===== src/rtl/sipo_8bit_rx.sv =====
// sipo_8bit_rx: MSB-first serial-to-parallel receiver with valid/ready output and sticky overrun.
// Define SIPO_PARITY_EN for 9-bit frames ending in an even-parity bit (reported on parity_err).
module sipo_8bit_rx #(parameter int WIDTH = 8) (
  input  logic             clk,
  input  logic             rst,
  input  logic             si,
  input  logic             si_en,
  output logic [WIDTH-1:0] po,
  output logic             po_valid,
  input  logic             po_ready,
  output logic             busy,
  output logic             overrun,
  output logic             parity_err
);
`ifdef SIPO_PARITY_EN
  localparam int F = WIDTH + 1;
`else
  localparam int F = WIDTH;
`endif
  localparam int CW = $clog2(F + 1);
  logic [F-2:0]     shreg;
  logic [CW-1:0]    cnt;
  logic [F-1:0]     frame;
  logic [WIDTH-1:0] word;
  logic             perr, done, load;
  // frame is the full received frame including the bit arriving this cycle
  assign frame = {shreg, si};
`ifdef SIPO_PARITY_EN
  assign word = frame[F-1:1];
  assign perr = ^frame;
`else
  assign word = frame;
  assign perr = 1'b0;
`endif
  assign done = si_en && cnt == CW'(F - 1);
  assign load = done && (!po_valid || po_ready);
  assign busy = cnt != '0;
  always_ff @(posedge clk) begin
    if (rst) begin
      shreg      <= '0;
      cnt        <= '0;
      po         <= '0;
      po_valid   <= 1'b0;
      overrun    <= 1'b0;
      parity_err <= 1'b0;
    end else begin
      if (si_en) begin
        shreg <= frame[F-2:0];
        cnt   <= done ? '0 : cnt + CW'(1);
      end
      if (load) begin
        po         <= word;
        parity_err <= perr;
      end
      po_valid <= load || (po_valid && !po_ready);
      if (done && po_valid && !po_ready) overrun <= 1'b1;
    end
  end
endmodule


===== config.mk =====
export PLATFORM = ihp-sg13g2
export DESIGN_NAME = sipo_8bit_rx
export DESIGN_NICKNAME = d
export VERILOG_FILES = /design/src/rtl/sipo_8bit_rx.sv
export SDC_FILE = /design/constraint.sdc
export NUM_CORES = 1
export LEC_CHECK = 0
export BUFFER_PORTS_ARGS = -buffer_cell sg13g2_buf_2
export CAP_MARGIN = 20
export CORE_MARGIN = 20
export CORE_UTILIZATION = 40
export CTS_CLUSTER_DIAMETER = 120
export DETAILED_ROUTE_END_ITERATION = 7
export GPL_TIMING_DRIVEN = 0
export PLACE_DENSITY = 0.67
export SLEW_MARGIN = 20
export SYNTH_ARGS = -nofsm -noshare
export SYNTH_HDL_FRONTEND = slang
export SYNTH_SLANG_ARGS = --single-unit

===== constraint.sdc =====
create_clock -name clk -period 2.18 [get_ports clk]
set_input_delay 0.109 -clock clk [delete_from_list [all_inputs] [get_ports clk]]
set_output_delay 0.109 -clock clk [all_outputs]
set_load 0.01 [all_outputs]

Word-level counts from Yosys, hierarchy flattened --
Index checks and enable logic that the tools add are counted.
Storage, ports and cells: bits in registers 21, bits of input ports 5, output and inout bits 12, word-level logic and storage cells 18
Cells by class: add/subtract/negate cells 1, equality and inequality tests 1, muxes and demuxes 1, reductions and logical operators 10
Operators by type and width (number):
- 1-bit logical AND | 5
- 4-bit by 1-bit adder with 4-bit output, second input constant | 1
- 4-bit by 3-bit == test with 1-bit output, second input constant | 1
- 4-bit two-way mux | 1
- 4-bit nonzero test | 1
- 1-bit logical NOT | 2
- 1-bit logical OR | 2

Longest topological paths before layout --
Gate-level depths: netlist of run 1.
depth in word-level cells 4, gate-level depth with buffers 4, mapped depth without buffers 3

Least setup slack after synthesis of run 1 --
Ideal clock, no wire load.
path kind reg2reg, start point reg cnt[0], end point reg po[0], library setup time 122 ps, data arrival time 922 ps, data required time 2058 ps, setup slack 1136 ps, stages on the path, launching flop included 4, buffers on the path 0, clock period less this slack 1044 ps, path through dfrbpq_1 > nand3_1 > nor4_2 > mux2_1
On the way: word-level cells in the longest chain between the ends 3
Ends and longest elaborated chain:
- from (decl) | RTL line 22 | logic [CW-1:0] cnt;
- from (signal assigned) | RTL line 49 | cnt <= done ? '0 : cnt + CW'(1);
- 4-bit by 3-bit == test with 1-bit output | RTL line 35 | assign done = si_en && cnt == CW'(F - 1);
- 1-bit logical AND | RTL line 35
- 1-bit logical AND | RTL line 36 | assign load = done && (!po_valid || po_ready);
- to (signal assigned) | RTL line 52 | po <= word;
- to (decl) | RTL line 8 | output logic [WIDTH-1:0] po,
Every way passes these cells. A chain may end at the register's enable or synchronous reset.

Worst setup path after layout of run 1 --
start point reg cnt[0], end point reg po[7]
Same word-level chain as after synthesis.

==> results of run 1 <==
-- routing by layer --
metal / track usage (%) / vias to the layer above / wire length, µm
Metal1: - / 387 / -
Metal2: 9.37 / 268 / 1320
Metal3: 5.51 / 9 / 1120
Metal4: 0 / 0 / 51
Metal5: 0 / - / 0
-- metrics by stage --
| stage | hold slack, ns | utilization (%) | std cells | instance area (µm²) |
|---|---|---|---|---|
| after detailed placement | 0.262 | 51.7 | 132 | 2070 |
| final | 0.0546 | 53.3 | 140 | 2130 |
| after floorplan | 0.219 | - | 114 | 1920 |
| after global routing | 0.0581 | 53.3 | 140 | 2130 |
| after CTS | 0.0452 | 53.3 | 140 | 2130 |
| after global placement | 0.280 | 50.8 | 127 | 2040 |
-- kinds of logic after synthesis --
family	count (synthesis)	share of synthesized area, %
XOR/XNOR	3	2.46
flip-flops	21	58.0
other	2	0.819
AO/OA/AOI/OAI	9	4.61
buffers and inverters	9	4.30
multiplexers	8	8.19
AND/OR/NAND/NOR	42	21.6
-- layout make-up --
cell class	instances	area, µm²
multi-input cells	62	653
clock buffers	5	45.4
flip-flops and latches	21	1030
fillers	243	1870
clock inverters	3	16.3
inverters	3	16.3
tie cells	22	160
repair buffers	18	154
plain buffers	6	59.9
-- flip-flops by register name, summed over array words and instances, names as in the netlist --
name      flops
po            8
shreg         7
cnt           4
overrun       1
po_valid      1
-- power breakdown --
group / switching, W / total [W] / internal, W
logic: 0.0000166 / 0.0000310 / 0.0000143
registers: 0.00000319 / 0.000526 / 0.000523
clock network: 0.0000855 / 0.000136 / 0.0000500
total: 0.000105 / 0.000693 / 0.000588
-- cells in the mapped netlist, drive strengths merged, types with 2 or more instances --
master	instances	area, µm²
dfrbpq	21	1030
nand3	2	18.1
a21oi	9	81.6
xnor2	2	29.0
mux2	8	145
nor2b	17	154
nor2	4	29.0
inv	3	16.3
nand2	8	58.1
buf	6	59.9
nand2b	7	63.5
-- worst max-delay path by stage --
stage / endpoint / slack [ns] / cells past startpoint
global route: po[5]$_SDFFE_PP0P_ / 0.87 / 3
global placement: po[3]$_SDFFE_PP0P_ / 0.98 / 3
finish: po[7]$_SDFFE_PP0P_ / 0.96 / 3
floorplan: po[0]$_SDFFE_PP0P_ / 1.14 / 3
CTS: po[6]$_SDFFE_PP0P_ / 0.95 / 3
detailed placement: po[6]$_SDFFE_PP0P_ / 0.86 / 5
==> summary.txt, run 1 <==
Clock tree
  – Num Clock Sinks: 21
  – CTS tree: built
  – Worst-path clk slew: around 0.07 ns
  – CTS Buf Count: 5
  – CTS H-tree lvls: 2
  – CTS Hold Buffers Added: 0
  – Number of setup buffers added after CTS: 0
  – Later-pin clock latency in the skew report: about 0.20 ns
  – Longest Clk Path Bufs: 2
  – Post-cts gate resize count: 0
  – Clk root buf: buf_2

Global route
  – Antenna violations before repair: 0
  – Pin count of the biggest net entering global routing: 9
  – GRT overflow: 0
  – Number of global-route vias before repair: around 730
  – GRT Resource Usage Total: around 3.6%
  – First-pass GRT wire length: about 4.3 mm

Cells and area
  – # nets final: 144
  – Layout cell share with drive strength beyond 1: between 10% and 20%
  – Layout Area Growth over Synthesis: 20.4%
  – # diodes: 0
  – Most frequent cells in the layout: dfrbpq_1, tiehi, buf_2, nor2b_1, buf_1

Timing
  – Slew Viols, Final: 0
  – Final setup violating endpoints: 0
  – Tcrit/Tclk final: 55.9%
  – Pins over their fanout limit: 0
  – Period minus WS final: ~1.2 ns
  – Final setup TNS: 0 ns
  – RSZ-0062 raised after global routing: no
  – Worst Skew: roughly 0.0063 ns
  – Max Fclk: about 800 MHz
  – Final WS setup: between 0.9 and 1 ns
  – Final Hold Viols: 0
  – Slew margin rel.: approximately four fifths
  – Slew @ Worst Pin: approximately 0.51 ns

Die
  – Total Die Area: about 11000 µm²
  – Core area: about 4000 µm²
  – Site row count: 16
  – Tap cells: 0
  – Die X: ~110 µm
  – Die Y: 107 µm
  – Initial Util: 44.2%
  – Io pins: 17

Outcome
  – Outcome: finished, final reports clean

Power and ir drop
  – Total power draw: between 0.0006 and 0.0007 W
  – Power Density: roughly 320 nW/µm²
  – Worst VDD drop: about 0.0016 V
  – Static Leak: about 120 nW

Route
  – Vias per cell: 4.74
  – Vias: 664
  – Post-Route WL: between 2 and 2.5 mm
  – Remaining DRCs: 0
  – Detail Route Antenna Nets: 0
  – Drt first pass iters: 4
  – Initial DRC count: 12
  – WL/cell: 17.8 µm

Hold path
  – Hold worst-path end: shreg[6]$_SDFFE_PP0P_
  – Worst Hold Launch: rst
  – Worst hold path class: in2reg
  – Hold path cells: 2

Critical path
  – Slowest CP cell: nor4_2
  – Crit. End Element: register
  – Arr. time, crit path: between 1 and 1.5 ns
  – Startpoint types: register
  – Critical path origin: cnt[0]$_SDFFE_PP0P_
  – Reg2reg start: cnt[0]$_SDFFE_PP0P_
  – FF-to-FF setup slack: just under 1 ns
  – CP max stage delay: 0.46 ns
  – R2R cell count: 3
  – CP cell instances: nand3_1, nor4_2, mux2_1
  – Worst path buffer plus inverter count: 0
  – Crit-path leading delay family: simple AND/OR/NAND/NOR gates
  – Crit path max fanout: 8
  – Critical path class: reg2reg
  – CP required: ~2.3 ns
  – Capturing point of the worst reg2reg path: po[7]$_SDFFE_PP0P_

Place
  – # port buffers: 13
  – Place WS: around 0.86 ns
  – RePlAce Congestion: approximately 0.47
  – Detailed Place HPWL: 1.92 mm

Yosys
  – Synth Register Bits: 21
  – Sequential-to-total area share from yosys stat: between 50% and 60%
  – Distinct cells, synth: 19
  – Syn Inst Count: 94
  – Synth Area per Inst: roughly 19 µm²
  – Cell Area, Synth: 1770 µm²
  – Ys Warns: 1
  – Top_reg_cell synth: dfrbpq_1

Run
  – Max-Cap Viols: 0
No activity file was read; power rests on OpenSTA's default activity.
==> run 2: changes to the inputs <==
PLACE_DENSITY = 0.69   (was 0.67)
clock period = 1 ns   (was 2.18 ns; I/O delays follow)
==> summary.txt, run 2 (same netlist as run 1, synthesis figures left out) <==
Route
  – Remaining DRCs: 0
  – WL/cell: between 15 and 20 µm
  – Post-Route WL: ~2.7 mm
  – Routed Metal3 length: 1.15 mm
  – Drt first pass iters: 4
  – Vias per cell: a little under 5
  – Initial DRC count: 22
  – Vias: about 690
  – Metal4 wire len: 33 µm
  – Wl on Metal2: approximately 1.5 mm
  – Detail Route Antenna Nets: 0

Timing
  – Final setup violating endpoints: 0
  – Worst Skew: 0.00323 ns
  – Tcrit/Tclk final: 93.4%
  – RSZ-0062 raised after global routing: no
  – Final setup TNS: 0 ns
  – Final Hold Viols: 0
  – Slew @ Worst Pin: ~0.16 ns
  – Period minus WS final: 0.934 ns
  – Pins over their fanout limit: 0
  – Slew Viols, Final: 0
  – Slew margin rel.: approximately 94%
  – Max Fclk: between 1000 and 1500 MHz

Global route
  – GRT overflow: 0
  – Pin count of the biggest net entering global routing: 9
  – First-pass GRT wire length: 4.26 mm
  – Antenna violations before repair: 0
  – GRT Resource Usage Total: 3.61%
  – Number of global-route vias before repair: 728

Power and ir drop
  – Static Leak: 122 nW
  – Combinational share of power: under 10%
  – Power Density: between 600 and 700 nW/µm²
  – Worst VDD drop: roughly 0.0041 V
  – Internal power: ~0.0013 W
  – Psw: between 0.0002 and 0.00025 W
  – Net Sw Frac: 15.1%
  – Clock share of power: 19.3%
  – Sequential Power Share: about three quarters

Critical path
  – Crit path max fanout: 8
  – FF-to-FF setup slack: approximately 0.066 ns
  – CP required: around 1.1 ns
  – Reg2reg start: cnt[1]$_SDFFE_PP0P_
  – Critical path origin: cnt[1]$_SDFFE_PP0P_
  – Arr. time, crit path: slightly above 1 ns
  – Capturing point of the worst reg2reg path: po[6]$_SDFFE_PP0P_
  – Crit. End Element: register
  – Crit path capture: po[6]$_SDFFE_PP0P_
  – Critical path class: reg2reg
  – R2R cell count: 4
  – Startpoint types: register

Cells and area
  – Commonest non-fill, non-tap cell in the layout: tiehi
  – # diodes: 0
  – Biggest register: po
  – Layout cell share with drive strength beyond 1: 16.9%
  – Largest regs: po: 8 flops, shreg: 7 flops, cnt: 4 flops
  – Most frequent cells in the layout: tiehi, buf_2, dfrbpq_1, nor2b_1
  – # nets final: ~150
  – Layout Area Growth over Synthesis: 22.9%
  – Design Area, Final: about 2200 µm²
  – Largest register FFs: 8

Die
  – Die Y: between 100 and 150 µm
  – Io pins: 17
  – Core area: about 4000 µm²
  – Site row count: 16
  – Total Die Area: 11400 µm²
  – Initial Util: between 40% and 50%
  – Die X: between 100 and 150 µm
  – Tap cells: 0

Clock tree
  – Later-pin clock latency in the skew report: 0.19 ns
  – Clk root buf: buf_2
  – CTS Buf Count: 5
  – CTS tree: built
  – Longest Clk Path Bufs: 2
  – Worst-path clk slew: roughly 0.07 ns
  – CTS H-tree lvls: 2
  – Num Clock Sinks: 21

Place
  – Post-DP Area: approximately 2100 µm²
  – # port buffers: 13
  – RePlAce Congestion: approximately 0.46
  – Detailed Place HPWL: between 2 and 2.5 mm

Hold path
  – Hold path cells: 3
  – Worst hold path class: in2reg

Outcome
  – Outcome: finished, final reports clean

Run
  – Max-Cap Viols: 0
run 2: power by group through the flow:
stage,clock network (W),registers [W],logic (W)
after CTS,0.000306,0.00115,0.0000715
final,0.000293,0.00115,0.0000720
after global placement,0,0.00117,0.0000635
after floorplan,0,0.00117,0.0000489
after detailed placement,0,0.00117,0.0000688
after global routing,0.000346,0.00115,0.0000812
run 2: critical path: stages (launching register included):
cell and delay [ns]:
dfrbpq_2 0.22, nand3_1 0.14, nor4_2 0.17, buf_8 0.13, mux2_1 0.16
run 2: final cells by class:
class	instances	area, µm²
buffer	6	59.9
clock buffer	5	45.4
clock inverter	3	16.3
fill	230	1830
inverter	3	16.3
multi-input combinational	62	653
sequential	21	1030
tie	22	160
timing repair buffer	20	196
run 2: repair_timing:
| action | 4_1_cts | 5_1_grt |
|---|---|---|
| setup buffers | 1 | 0 |
| resized for setup | 0 | 1 |
| hold endpoints to repair | 1 | 0 |
| setup endpoints to repair | 8 | 8 |
| hold buffers | 1 | 0 |
| pin swaps | 1 | 0 |
run 2: worst min path at each step:
| stage | from | endpoint | slack, ns |
|---|---|---|---|
| after floorplan | si | shreg[0]$_SDFFE_PP0P_ | 0.16 |
| after global placement | si | shreg[0]$_SDFFE_PP0P_ | 0.24 |
| after detailed placement | rst | shreg[6]$_SDFFE_PP0P_ | 0.21 |
| after CTS | si | shreg[0]$_SDFFE_PP0P_ | 0.04 |
| after global routing | si | shreg[0]$_SDFFE_PP0P_ | 0.04 |
| final | si | shreg[0]$_SDFFE_PP0P_ | 0.04 |
run 2: metal layers:
layer   part of all wire [%]  global-route usage (%)  vias to the layer above
Metal1                     -                       -                      391
Metal2                    56                    9.19                      290
Metal3                    43                    5.70                        4
Metal4                   1.2                       0                        0
Metal5                     0                       0                        -
run 2: metrics by stage:
| stage | power [W] | setup WS [ns] | utilization, % | hold slack (ns) | std cells |
|---|---|---|---|---|---|
| after floorplan | 0.00122 | -0.0371 | - | 0.160 | 114 |
| after global placement | 0.00123 | -0.178 | 50.9 | 0.236 | 127 |
| after detailed placement | 0.00124 | -0.265 | 51.8 | 0.213 | 132 |
| after CTS | 0.00153 | 0.0246 | 54.3 | 0.0353 | 142 |
| after global routing | 0.00157 | 0.0133 | 54.4 | 0.0358 | 142 |
| final | 0.00152 | 0.0662 | 54.4 | 0.0424 | 142 |
